**config.mk**
```make
export PLATFORM = asap7
export DESIGN_NAME = oled_spi_responder
export DESIGN_NICKNAME = d
export VERILOG_FILES = /design/src/rtl/oled_spi_responder.sv
export SDC_FILE = /design/constraint.sdc
export NUM_CORES = 1
export LEC_CHECK = 0
export BUFFER_PORTS_ARGS = -buffer_cell BUFx4_ASAP7_75t_R
export CORE_ASPECT_RATIO = 1.5
export CORE_MARGIN = 0.5
export CORE_UTILIZATION = 50
export CORNER = BC
export CTS_BUF_LIST = BUFx2_ASAP7_75t_R
export CTS_CLUSTER_DIAMETER = 25
export DETAILED_ROUTE_END_ITERATION = 7
export GPL_ROUTABILITY_DRIVEN = 0
export PLACE_DENSITY = 0.7
export SETUP_SLACK_MARGIN = 50.0
export SYNTH_ARGS = -nofsm -noshare
export SYNTH_HDL_FRONTEND = slang
export SYNTH_SLANG_ARGS = --single-unit
```
**constraint.sdc**
```tcl
# times in ps, capacitances in fF
create_clock -name clk -period 366 [get_ports clk]
set_clock_uncertainty 15 [all_clocks]
set_input_delay 73.2 -clock clk [delete_from_list [all_inputs] [get_ports clk]]
set_output_delay 73.2 -clock clk [all_outputs]
set_load 1 [all_outputs]
```
**src/rtl/oled_spi_responder.sv**
```systemverilog
// PmodOLED SPI receiver: oversampled byte capture, command/data FIFO,
// panel power-sequence tracking and sticky protocol-violation flags.
module oled_spi_responder #(
  parameter int FIFO_DEPTH     = 8,
  parameter int MIN_RES_CYCLES = 4
) (
  input  logic       clk,
  input  logic       rst,
  input  logic       oled_cs,
  input  logic       oled_sclk,
  input  logic       oled_sdin,
  input  logic       oled_dc,
  input  logic       oled_res,
  input  logic       oled_vdd,
  input  logic       oled_vbat,
  output logic [7:0] rx_data,
  output logic       rx_dc,
  output logic       rx_valid,
  input  logic       rx_ready,
  output logic [2:0] pwr_state,
  output logic       display_on,
  output logic       overflow,
  output logic       frame_err,
  output logic       seq_err
);
  localparam int AW = $clog2(FIFO_DEPTH);
  localparam int CW = $clog2(MIN_RES_CYCLES + 1);
  localparam logic [AW:0] FULL = (AW+1)'(FIFO_DEPTH);
  localparam logic [CW-1:0] MIN_W = CW'(MIN_RES_CYCLES);

  typedef enum logic [2:0] {
    OFF    = 3'd0,
    VDD_ON = 3'd1,
    IN_RES = 3'd2,
    READY  = 3'd3,
    LIT    = 3'd4
  } pwr_t;

  pwr_t state, state_n;
  logic [CW-1:0] cnt, cnt_n;

  // {vbat, vdd, res, dc, sdin, sclk, cs}; reset to the idle/unpowered levels
  localparam logic [6:0] IDLE = 7'b1110001;
  logic [6:0] s1, s2;
  logic sclk_d;

  logic [6:0] shreg;
  logic [2:0] bitcnt;
  logic [8:0] mem [FIFO_DEPTH];
  logic [AW-1:0] wr, rd;
  logic [AW:0] count;

  logic cs_s, sclk_s, sdin_s, dc_s, res_s, vdd_s, vbat_s;
  logic rise, byte_done, full, pop, push_ok, flush;
  logic [7:0] new_byte;
  logic [8:0] head;

  assign cs_s   = s2[0];
  assign sclk_s = s2[1];
  assign sdin_s = s2[2];
  assign dc_s   = s2[3];
  assign res_s  = s2[4];
  assign vdd_s  = s2[5];
  assign vbat_s = s2[6];

  always_ff @(posedge clk or posedge rst) begin
    if (rst) begin
      s1     <= IDLE;
      s2     <= IDLE;
      sclk_d <= 1'b0;
    end else begin
      s1     <= {oled_vbat, oled_vdd, oled_res, oled_dc,
                 oled_sdin, oled_sclk, oled_cs};
      s2     <= s1;
      sclk_d <= sclk_s;
    end
  end

  always_ff @(posedge clk or posedge rst) begin
    if (rst) begin
      state <= OFF;
      cnt   <= '0;
    end else begin
      state <= state_n;
      cnt   <= cnt_n;
    end
  end

  always_comb begin
    state_n = state;
    cnt_n   = cnt;
    if (vdd_s) begin
      state_n = OFF;
    end else begin
      unique case (state)
        OFF:    state_n = VDD_ON;
        VDD_ON: if (!res_s) begin
          state_n = IN_RES;
          cnt_n   = CW'(1);
        end
        IN_RES: if (res_s) begin
          state_n = (cnt >= MIN_W) ? READY : VDD_ON;
        end else if (cnt < MIN_W) begin
          cnt_n = cnt + CW'(1);
        end
        READY: if (!res_s) begin
          state_n = IN_RES;
          cnt_n   = CW'(1);
        end else if (!vbat_s) begin
          state_n = LIT;
        end
        LIT: if (!res_s) begin
          state_n = IN_RES;
          cnt_n   = CW'(1);
        end else if (vbat_s) begin
          state_n = READY;
        end
        default: state_n = OFF;
      endcase
    end
  end

  assign rise      = sclk_s & ~sclk_d;
  assign byte_done = rise & ~cs_s & (bitcnt == 3'd7);
  assign new_byte  = {shreg, sdin_s};
  assign flush     = vdd_s | (state_n == IN_RES && state != IN_RES);
  assign full      = (count == FULL);
  assign rx_valid  = (count != '0);
  assign pop       = rx_valid & rx_ready;
  assign push_ok   = byte_done & (~full | pop) & ~flush;

  always_ff @(posedge clk or posedge rst) begin
    if (rst) begin
      shreg      <= '0;
      bitcnt     <= '0;
      wr         <= '0;
      rd         <= '0;
      count      <= '0;
      display_on <= 1'b0;
      overflow   <= 1'b0;
      frame_err  <= 1'b0;
      seq_err    <= 1'b0;
    end else if (flush) begin
      bitcnt     <= '0;
      wr         <= '0;
      rd         <= '0;
      count      <= '0;
      display_on <= 1'b0;
    end else begin
      if (cs_s) begin
        bitcnt <= '0;
        if (bitcnt != 3'd0) frame_err <= 1'b1;
      end else if (rise) begin
        shreg  <= new_byte[6:0];
        bitcnt <= bitcnt + 3'd1;
      end
      if (pop) rd <= rd + AW'(1);
      if (push_ok) wr <= wr + AW'(1);
      case ({push_ok, pop})
        2'b10:   count <= count + (AW+1)'(1);
        2'b01:   count <= count - (AW+1)'(1);
        default: count <= count;
      endcase
      if (byte_done && full && !pop) overflow <= 1'b1;
      if (byte_done && state != READY && state != LIT) seq_err <= 1'b1;
      if (byte_done && !dc_s) begin
        if (new_byte == 8'hAF) display_on <= 1'b1;
        else if (new_byte == 8'hAE) display_on <= 1'b0;
      end
    end
  end

  always_ff @(posedge clk) begin
    if (push_ok) mem[wr] <= {dc_s, new_byte};
  end

  assign head      = mem[rd];
  assign rx_data   = rx_valid ? head[7:0] : 8'h00;
  assign rx_dc     = rx_valid & head[8];
  assign pwr_state = state;
endmodule

```
After elaboration in Yosys (flattened, before gate mapping)
Memories as Yosys holds them, arrays and structs flattened.
Index checks and enable logic that the tools add are counted.
{"block": "classes", "n_addsub": 6, "n_lt_le_gt_ge": 2, "eq_ne": 17, "mux": 29, "bitwise_logic": 14, "reduce_logical": 25}
{"op": "$mux W3", "n": 17}
{"op": "$eq A8 B8 Y1 const B", "n": 2}
{"op": "$pmux W3 S5", "n": 1}
{"op": "$add A3 B1 Y3 const B", "n": 4}
{"op": "$reduce_bool A3 Y1", "n": 4}
{"op": "$eq A3 B2 Y1 const B", "n": 3}
{"op": "$mux W8", "n": 1}
{"op": "$pmux W4 S2", "n": 1}
{"op": "$reduce_bool A2 Y1", "n": 4}
{"op": "$and A1 B1 Y1", "n": 7}
{"op": "$eq A3 B3 Y1 const B", "n": 2}
{"op": "$logic_and A1 B1 Y1", "n": 6}
{"op": "$mux W1", "n": 6}
{"op": "$ne A2 B2 Y1 const B", "n": 3}
{"op": "$ne A3 B2 Y1 const B", "n": 2}
{"op": "$pmux W3 S2", "n": 1}
{"op": "$reduce_and A2 Y1", "n": 3}
{"op": "$reduce_and A3 Y1", "n": 2}
{"op": "$not A1 Y1", "n": 5}
{"op": "$reduce_and A5 Y1", "n": 1}
{"op": "$add A4 B1 Y4 const B", "n": 1}
{"op": "$eq A4 B4 Y1 const B", "n": 1}
{"op": "$mux W4", "n": 1}
{"op": "$reduce_bool A4 Y1", "n": 1}
{"op": "12 further kinds", "n": 14}
{"block": "word_totals", "ff_bits": 45, "ramBits": 72, "wordCells": 108, "mem_count": 1}
{"memory": "mem", "depth": 8, "word_bits": 9, "rd": 1, "rd_ports_with_merged_regs": 0, "write_ports": 1, "line": "49", "text": "logic [8:0] mem [FIFO_DEPTH];"}

Logic depth before layout (Yosys ltp)
Gate-level depths: netlist of the first run.
{"block": "depth", "ltp_word": 13, "depth_mapped": 13}

Least setup slack after synthesis of the first run
OpenSTA, ideal clock, no wires.
{"block": "synth_path", "path_type": "register to register", "from": "register state[0], in the netlist pwr_state[0]", "to": "register count[2]", "setup_ps": 15.0, "arrival_ps": 268.8, "t_required_ps": 336.0, "slack_ps": 67.2, "stages_incl_launch_ff": 13, "n_path_buf": 1, "period_less_slack_ps": 298.8, "cell_sequence": "DFFASRHQNx1 -> AND2x2 -> OA211x2 -> OR2x2 -> BUFx3 -> AO21x1 -> OR2x2 -> AND3x1 -> FAx1 -> INVx1 -> AND3x1 -> OR3x1 -> AOI21x1"}
{"block": "synth_via", "elab_chain_len": 12, "elab_cells_between_ends": 24, "classes_between": "8 x eq/ne; 10 x mux; 3 x bitwise; 3 x reduce/logical"}
{"item": "start: declaration", "line": "39", "text": "pwr_t state, state_n;"}
{"item": "start signal: assignment", "line": "84", "text": "state <= state_n;"}
{"item": "$mux W3, on equally long branches", "line": "115, 109"}
{"item": "$mux W3, on equally long branches", "line": "112, 106"}
{"item": "$pmux W3 S5", "line": "95", "text": "unique case (state)"}
{"item": "$mux W3", "line": "92", "text": "if (vdd_s) begin"}
{"item": "$eq A3 B2 Y1", "line": "126", "text": "assign flush = vdd_s | (state_n == IN_RES && state != IN_RES);"}
{"item": "$logic_and A1 B1 Y1 (*)", "line": "126"}
{"item": "$or A1 B1 Y1 (*)", "line": "126"}
{"item": "$not A1 Y1 (no line)"}
{"item": "$and A1 B1 Y1", "line": "130", "text": "assign push_ok = byte_done & (~full | pop) & ~flush;"}
{"item": "$eq A2 B1 Y1 / $eq A2 B2 Y1 (equally long branches)", "line": "159", "text": "case ({push_ok, pop})"}
{"item": "$pmux W4 S2", "line": "159"}
{"item": "$mux W4", "line": "143", "text": "end else if (flush) begin"}
{"item": "end signal: assignment", "line": "160", "text": "2'b10: count <= count + (AW+1)'(1);"}
{"item": "end signal: assignment", "line": "161", "text": "2'b01: count <= count - (AW+1)'(1);"}
{"item": "end signal: assignment", "line": "162", "text": "default: count <= count;"}
{"item": "end: declaration", "line": "51", "text": "logic [AW:0] count;"}
Mark *: on every way between the ends. The rest lies on a longest branch, timed or not.
A chain may end at the register's enable or synchronous reset.

Final worst setup path of the first run
{"block": "layout_path", "from": "register rd[0]", "to": "output port rx_data[0]"}
{"block": "layout_via", "elab_chain_len": 2}
{"item": "start: declaration", "line": "50", "text": "logic [AW-1:0] wr, rd;"}
{"item": "start signal: assignment", "line": "157", "text": "if (pop) rd <= rd + AW'(1);"}
{"item": "$mem_v2 Z8 W9"}
{"item": "$mux W8", "line": "178", "text": "assign rx_data = rx_valid ? head[7:0] : 8'h00;"}
{"item": "end: declaration", "line": "16", "text": "output logic [7:0] rx_data,"}
Every way passes these cells.

==> flow_summary.yaml, run 1 <==
drt:
  wl_per_cell_microns: 1.812
  drt-total-wl_microns: 1468
  dr.pass1.iters: 4
  drc: 0
  via_per_inst: 6.632
  via_count: 5372
  drtIter0Drc: 118
  ant_nets: 0
cts:
  clk-insertion-delay-late_ps: 58
  path_clk_slew_ps: 23
  cts_inserted_buffers: 17
  cts_tree: "done"
  cts.htree.levels: 4
  root_buffer: "BUFx2"
  cts.sinks: 117
  clockBufferDepth: 2
synth:
  avgSynthCellArea_sq_um: 0.1365
  ys_seq_area_frac: 0.4577
  synthArstFlopShare: 0.3846
  netlist_instances: 609
  yosysUniqueCellTypes: 31
  netlist_area_sq_um: 83.15
  synth_top_area_frac: 0.2525
  yosysTopAreaCell: "DFFHQNx1"
  synthFlopType: "DFFHQNx1"
  ys_seq_elements: 117
  synth_area_leaders: "DFFHQNx1, DFFASRHQNx1, NAND2x1"
  yosysWarnings: 1
worst_setup_path:
  path_buf_inv: 3
  arrival_ps: 230
  worst_path_largest_cell_delay_ps: 45
  cp_slowest_cell: "DFFASRHQNx1"
  crit_required_ps: 278
  startpoint: "rd[0]"
  startpoint_type: "flop"
  endpoint_kind: "output port"
  critPathMaxFanout: 9
  critical_path.top_delay_family: "buffers and inverters"
  regToRegStartpoint: "pwr_state[2]"
  crit_type: "flop to output port"
  crit_chain: "BUFx6f, BUFx4f, NAND2x1, OA211x2, OR3x1, AND3x1, BUFx4"
placed_design:
  numPortBuffers: 26
  hpwl_microns: 978.2
  dpl-instance-area_sq_um: 88.05
  dp_cells: 763
  dpl_worst_slack_ps: 56.43
timing:
  fin_setup_tns_ps: 0
  final.setup.worst_slack_ps: 47.70
  worst_pin_slew_ps: 185.1
  final_hold_viol_count: 0
  rsz0062_at_grt: "true"
  maxSlewViolCount: 0
  min_period_ps: 318.3
  setup_viol_count_final: 0
  fin_crit_sh: 0.8697
  relSlewSlack: 0.4217
  max_freq_mhz: 3142
power_and_ir_drop:
  p_leak_nw: 54.47
  irDropWorstVdd_v: 0.004222
  power_per_cell_area_nw_per_um2: 11850
global_route:
  track_usage: 0.09630
  grt_overflow: 0
  grt_max_degree: 27
  grt_pass1_vias: 4940
  grt_pass1_wl_microns: 2360
die:
  die_x_microns: 11.53
  die-area_sq_um: 193.6
  coreArea_sq_um: 164.1
  ios: 27
  die_y_microns: 16.79
  start_util: 0.5068
  rows: 58
worst_hold_path:
  hp-class: "input pin to flop"
  worstHoldStart: "oled_res"
finish:
  syn2layout_area_growth_pct: 10.66
  layout_common_cells: "NAND2x1, OA21x2, INVx1"
  finish.instance_area_sq_um: 92.01
  drive_gt1_frac: 0.3357
  final_common_cell: "NAND2x1"
  antenna_cells: 0
  fin_nets: 692
  finalNonFillerCells: 810
run_status:
  outcome: "completed"
run:
  maxCapViolations: 0
-- through the flow --
step                total power [mW]  utilization  hold WS (ps)
floorplan                     0.7614            -         15.83
global placement              0.8105       0.5367         15.87
detailed placement            0.8147       0.5367         16.50
CTS                            1.093       0.5582         10.51
global route                   1.126       0.5609         6.693
finish                         1.090       0.5609         13.13
-- synthesized netlist by cell type (2+ instances only) --
master / instances
AND2x2: 9
AND3x1: 22
AND4x1: 3
AO211x2: 8
AO21x1: 8
AOI211x1: 2
AOI21x1: 3
BUFx2: 18
BUFx3: 6
BUFx4f: 12
BUFx6f: 2
DFFASRHQNx1: 45
DFFHQNx1: 72
INVx1: 78
NAND2x1: 127
NOR2x1: 5
OA211x2: 41
OA21x2: 82
OAI21x1: 9
OR2x2: 4
OR3x1: 27
OR4x1: 5
OR5x1: 8
XNOR2x2: 4
XOR2x2: 3
-- area by class of cell --
type / count / area, sq um
clock buffer: 19 / 1.385
inverter: 79 / 3.499
timing repair buffer: 48 / 4.986
tap: 116 / 3.383
tie: 45 / 1.968
clock inverter: 13 / 0.8019
multi-input combinational: 373 / 37.94
fill: 880 / 72.04
sequential: 117 / 38.05
-- routing by layer --
metal,GRT usage,vias up,wire (microns)
M7,0,-,0
M6,0,0,0
M5,0.02519,0,28
M4,0.02957,34,93
M3,0.2123,245,816
M2,0.2005,2981,529
M1,-,2112,-
-- worst reg2reg max path: cells and delay by family (launching register included) --
| family | cells | stage delay [ps] |
|---|---|---|
| AND/OR/NAND/NOR | 5 | 103 |
| AO/OA/AOI/OAI | 3 | 66 |
| flip-flops | 1 | 62 |
| buffers and inverters | 2 | 25 |
| adder cells (fa/ha/maj) | 1 | 20 |
-- path summary, 6_finish.rpt --
check	end	slack [ps]	cells after the start
setup / recovery	rx_data[0]	48	7
hold / removal	s1[4]	13	2
setup reg to reg	count[2]	65	11
hold reg to reg	s2[1]	14	1
max in group asynchronous	s2[1]	209	3
min in group asynchronous	s1[1]	47	2
-- where the power goes --
group	switching (mW)	leakage, nW	internal (mW)	total, mW
combinational	0.180	36.2	0.166	0.346
clock	0.181	1.30	0.0815	0.263
sequential	0.0214	16.9	0.460	0.482
total	0.383	54.5	0.708	1.09
-- cell families after synthesis --
family | synth area share
AOI/OAI and AO/OA | 0.2101
xor gates and xnor gates | 0.01350
adders and majority gates | 0.002455
buffers and inverters | 0.08732
DFF | 0.4577
other | 0.0005260
and+or+nand+nor | 0.2285
-- repair_timing --
action / in CTS / in global routing
gates cloned: 1 / 0
setup endpoints to repair: 9 / 10
setup buffers: 3 / 4
gates resized for setup: 10 / 1
hold endpoints to repair: 7 / 0
hold buffers: 7 / 0
-- state kept, by name (all words and copies together), names as in the netlist --
| signal | cells |
|---|---|
| bitcnt | 3 |
| cnt | 3 |
| count | 4 |
| display_on | 1 |
| frame_err | 1 |
| mem | 72 |
| overflow | 1 |
| pwr_state | 3 |
| rd | 3 |
| s1 | 7 |
| s2 | 7 |
| sclk_d | 1 |
| seq_err | 1 |
| shreg | 7 |
| wr | 3 |
Power figures use the tool's default switching activity.
==> inputs of run 2 (changes only) <==
Settings changed: CORE_ASPECT_RATIO 1.5 to not set.
Clock period 366 ps to 300 ps, I/O delays scaled along.
==> flow_summary.yaml, run 2 (synthesis results as in run 1) <==
cts:
  root_buffer: "BUFx2"
  path_clk_slew_ps: 26
  cts.sinks: 117
  clockBufferDepth: 2
  cts_inserted_buffers: 17
  cts.htree.levels: 4
  clk-insertion-delay-late_ps: 59
  cts_tree: "done"
worst_hold_path:
  min_delay_worst_endpoint: "count[3]"
  holdPathStages: 3
  worstHoldStart: "rx_ready"
  hp-class: "input pin to flop"
finish:
  syn2layout_area_growth_pct: 24.93
  antenna_cells: 0
  seq_area_sq_um: 38.05
  drive_gt1_frac: 0.4883
  layout_common_cells: "OA21x2, INVx1, DFFHQNx1"
  final_common_cell: "OA21x2"
  largest-register: "mem"
  largest_register_ffs: 72
  fillers: 779
  multi_input_area_sq_um: 41.96
  fin_nets: 764
  final_util: 0.6370
placed_design:
  hpwl_microns: 919.8
  numPortBuffers: 26
  dpl_worst_slack_ps: 14.57
global_route:
  grt_overflow: 0
  track_usage: 0.1040
  grt_pass1_wl_microns: 2533
  grt_pass1_vias: 5309
  grt_max_degree: 37
timing:
  min_period_ps: 314.6
  final_hold_viol_count: 0
  final.setup.worst_slack_ps: -14.56
  holdWs_ps: 6.294
  max_freq_mhz: 3179
  maxSlewViolCount: 0
  fin_crit_sh: 1.049
  setup_viol_count_final: 9
  fin_setup_tns_ps: -100.8
  worst_pin_slew_ps: 133.0
  rsz0062_at_grt: "true"
  relSlewSlack: 0.5844
power_and_ir_drop:
  irDropWorstVdd_v: 0.003963
  power_per_cell_area_nw_per_um2: 14210
  p_leak_nw: 71.40
drt:
  via_count: 5938
  ant_nets: 0
  drc: 0
  wl_per_cell_microns: 2.029
  via_per_inst: 6.905
  drt-total-wl_microns: 1745
  drtIter0Drc: 117
  dr.pass1.iters: 4
worst_setup_path:
  r2r_end: "mem[0][5]"
  reg2reg_setup_slack_ps: 28
  endpoint_kind: "output port"
  worst_path_largest_cell_delay_ps: 45
  critPathMaxFanout: 9
  startpoint: "rd[0]"
  crit_chain: "BUFx6f, BUFx24, NAND2x1, OA211x2, OR3x1, AND3x1, BUFx4f"
  cp_slowest_cell: "DFFASRHQNx1"
  startpoint_type: "flop"
  regToRegStartpoint: "count[1]"
  crit_required_ps: 225
  arrival_ps: 240
  crit_type: "flop to output port"
  rr_worst_depth: 10
die:
  die_y_microns: 13.90
  die-area_sq_um: 193.1
  coreArea_sq_um: 163.1
  rows: 47
  start_util: 0.5098
  ios: 27
  die_x_microns: 13.90
run_status:
  outcome: "complete, but fails checks"
  violations: "negative setup slack"
run:
  maxCapViolations: 0
-- run 2: power breakdown --
part / total (mW) / internal, mW / switching (mW) / leakage, nW
combinational: 0.550 / 0.290 / 0.261 / 53.0
sequential: 0.583 / 0.561 / 0.0218 / 16.9
clock: 0.343 / 0.104 / 0.239 / 1.48
-- run 2: what timing repair did --
action / 4_1_cts / 5_1_grt
endpoints found under the setup margin: 84 / 81
gates cloned: 5 / 13
pin swaps: 14 / 32
gates resized for setup: 14 / 80
setup buffers: 39 / 10
hold endpoints to repair: 7 / 0
hold buffers: 14 / 0
-- run 2: worst max-delay path by stage --
stage,end,cells after the start
2_1_floorplan,count[2],12
3_3_place_gp,count[2],11
3_5_place_dp,count[2],11
4_1_cts,rx_data[5],7
5_1_grt,rx_data[0],7
6_report,rx_data[4],7
-- run 2: layout make-up --
| type | instances | share of cell area |
|---|---|---|
| Clock buffer | 18 | 0.01263 |
| Clock inverter | 14 | 0.009965 |
| Inverter | 79 | 0.03368 |
| Multi-Input combinational cell | 374 | 0.4039 |
| Sequential cell | 117 | 0.3663 |
| Tap cell | 94 | 0.02639 |
| Tie cell | 45 | 0.01895 |
| Timing Repair Buffer | 119 | 0.1281 |
-- run 2: metrics by stage --
| step | power, mW | std cells | instance area (sq um) |
|---|---|---|---|
| after global placement | 0.9990 | 747 | 88.24 |
| after CTS | 1.414 | 837 | 97.38 |
| after detailed placement | 1.003 | 747 | 88.24 |
| after global routing | 1.518 | 860 | 103.9 |
| final | 1.476 | 860 | 103.9 |
| after floorplan | 0.9312 | 653 | 85.77 |
-- run 2: critical path, delay by kind of cell, from the launching register on --
kind            cells  cell delay (ps)
compound gates      1               26
simple gates        3               45
buf+inv             3               56
flops               1               45
-- run 2: metal layers --
metal | up-vias | GRT usage | wire length, microns
M1 | 2258 | - | -
M2 | 3271 | 0.2425 | 632
M3 | 377 | 0.2122 | 899
M4 | 30 | 0.03288 | 189
M5 | 2 | 0.01883 | 24
M6 | 0 | 0 | 0
M7 | - | 0 | 0
==> inputs of run 3 (changes only) <==
Settings changed: CAP_MARGIN set to 25, MAX_ROUTING_LAYER set to M5, SETUP_SLACK_MARGIN 50.0 to 30.0.
==> flow_summary.yaml, run 3 (synthesis results as in run 1) <==
drt:
  drc: 0
  via_per_inst: 6.775
  drtIter0Drc: 101
  ant_nets: 0
  wl_per_cell_microns: 1.865
  dr.pass1.iters: 3
  drt-total-wl_microns: 1535
  via_count: 5576
global_route:
  track_usage: 0.1324
  grt_max_degree: 27
  grt_pass1_wl_microns: 2482
  grt_overflow: 0
  grt_pass1_vias: 5123
finish:
  drive_gt1_frac: 0.3745
  largest-register: "mem"
  layout_common_cells: "NAND2x1, OA21x2, INVx1"
  antenna_cells: 0
  multi_input_area_sq_um: 38.14
  finish.instance_area_sq_um: 95.50
  final_common_cell: "NAND2x1"
  syn2layout_area_growth_pct: 14.85
  seq_area_sq_um: 38.05
  largest_register_ffs: 72
  fin_nets: 727
  fillers: 847
die:
  rows: 47
  ios: 27
  die_y_microns: 13.90
  coreArea_sq_um: 163.1
  die_x_microns: 13.90
  start_util: 0.5098
  die-area_sq_um: 193.1
timing:
  fin_crit_sh: 1.033
  maxSlewViolCount: 0
  final.setup.worst_slack_ps: -9.936
  worst_pin_slew_ps: 155.9
  relSlewSlack: 0.5127
  setup_viol_count_final: 9
  min_period_ps: 309.9
  max_freq_mhz: 3226
  rsz0062_at_grt: "true"
  final_hold_viol_count: 0
power_and_ir_drop:
  total_power_mw: 1.421
  p_leak_nw: 60.58
  irDropWorstVdd_v: 0.004096
  power_per_cell_area_nw_per_um2: 14880
worst_setup_path:
  crit_chain: "BUFx6f, BUFx6f, OA211x2, OR3x1, AND3x1, BUFx4f"
  critical_path.top_delay_family: "buffers and inverters"
  cp_slowest_cell: "DFFASRHQNx1"
  crit_type: "flop to output port"
  worst_path_largest_cell_delay_ps: 46
  arrival_ps: 235
  critPathMaxFanout: 26
  endpoint_kind: "output port"
  path_buf_inv: 3
  crit_required_ps: 225
  crit_top_cell: "BUFx6f"
  startpoint_type: "flop"
placed_design:
  hpwl_microns: 917.6
  numPortBuffers: 26
  dpl-instance-area_sq_um: 87.79
  dpl_worst_slack_ps: 14.76
cts:
  cts.htree.levels: 4
  path_clk_slew_ps: 25
  clk-insertion-delay-late_ps: 58
  cts.sinks: 117
  root_buffer: "BUFx2"
  clockBufferDepth: 2
  cts_tree: "done"
  cts_inserted_buffers: 17
worst_hold_path:
  hp-class: "input pin to flop"
run_status:
  outcome: "complete, but fails checks"
  violations: "negative setup slack"
run:
  maxCapViolations: 0
==> run 3: final timing paths <==
check | start | to | slack, ps | cells past startpoint
hold / removal | rx_ready | count[3] | 7 | 3
max in group asynchronous | rst | rd[1] | 167 | 3
min in group asynchronous | rst | s1[2] | 25 | 2
setup / recovery | rd[0] | rx_data[0] | -10 | 6
hold reg to reg | s1[1] | s2[1] | 14 | 1
setup reg to reg | pwr_state[0] | count[2] | 22 | 11
==> run 3: layout make-up <==
class | instances | area share
repair buffers | 83 | 0.09328
clock buffers | 17 | 0.01298
flip-flops and latches | 117 | 0.3985
clock inverters | 15 | 0.01008
multi-input cells | 373 | 0.3994
well taps | 94 | 0.02870
tie cells | 45 | 0.02061
inverters | 79 | 0.03649
==> run 3: layer usage <==
metal	share of wire	track usage	vias to the layer above	wire [microns]
M5	0.014	0.02247	0	21
M6	0	-	0	0
M7	0	-	-	0
M2	0.39	0.2307	3113	594
M3	0.51	0.2122	258	789
M4	0.085	0.03000	23	130
M1	-	-	2182	-
==> run 3: power by group <==
group	internal [mW]	switching, mW
logic	0.263	0.249
clock network	0.0951	0.229
registers	0.561	0.0234
==> run 3: repair_timing <==
action                                  in CTS  in global routing
pin swaps                                   20                  9
endpoints found under the setup margin      82                 23
gates resized for setup                     26                  4
cloned                                       5                  0
setup buffers                               14                 12
hold endpoints to repair                     7                  0
hold buffers                                14                  0
==> run 3: stage by stage <==
step                      utilization  TNS, ps  std cells  hold slack [ps]
after global routing           0.5856   -121.7        823            3.202
after floorplan                     -        0        653            15.83
after CTS                      0.5747   -30.08        811            4.573
final                          0.5856   -43.77        823            7.411
after global placement         0.5383        0        746            16.10
after detailed placement       0.5383        0        746            16.41
==> run 3: worst reg2reg max path: cells and delay by family, from the launching register on <==
family	cells	stage delay [ps]
simple gates	6	117
flops	1	52
compound gates	3	53
buf+inv	1	9
fa+ha+maj	1	19
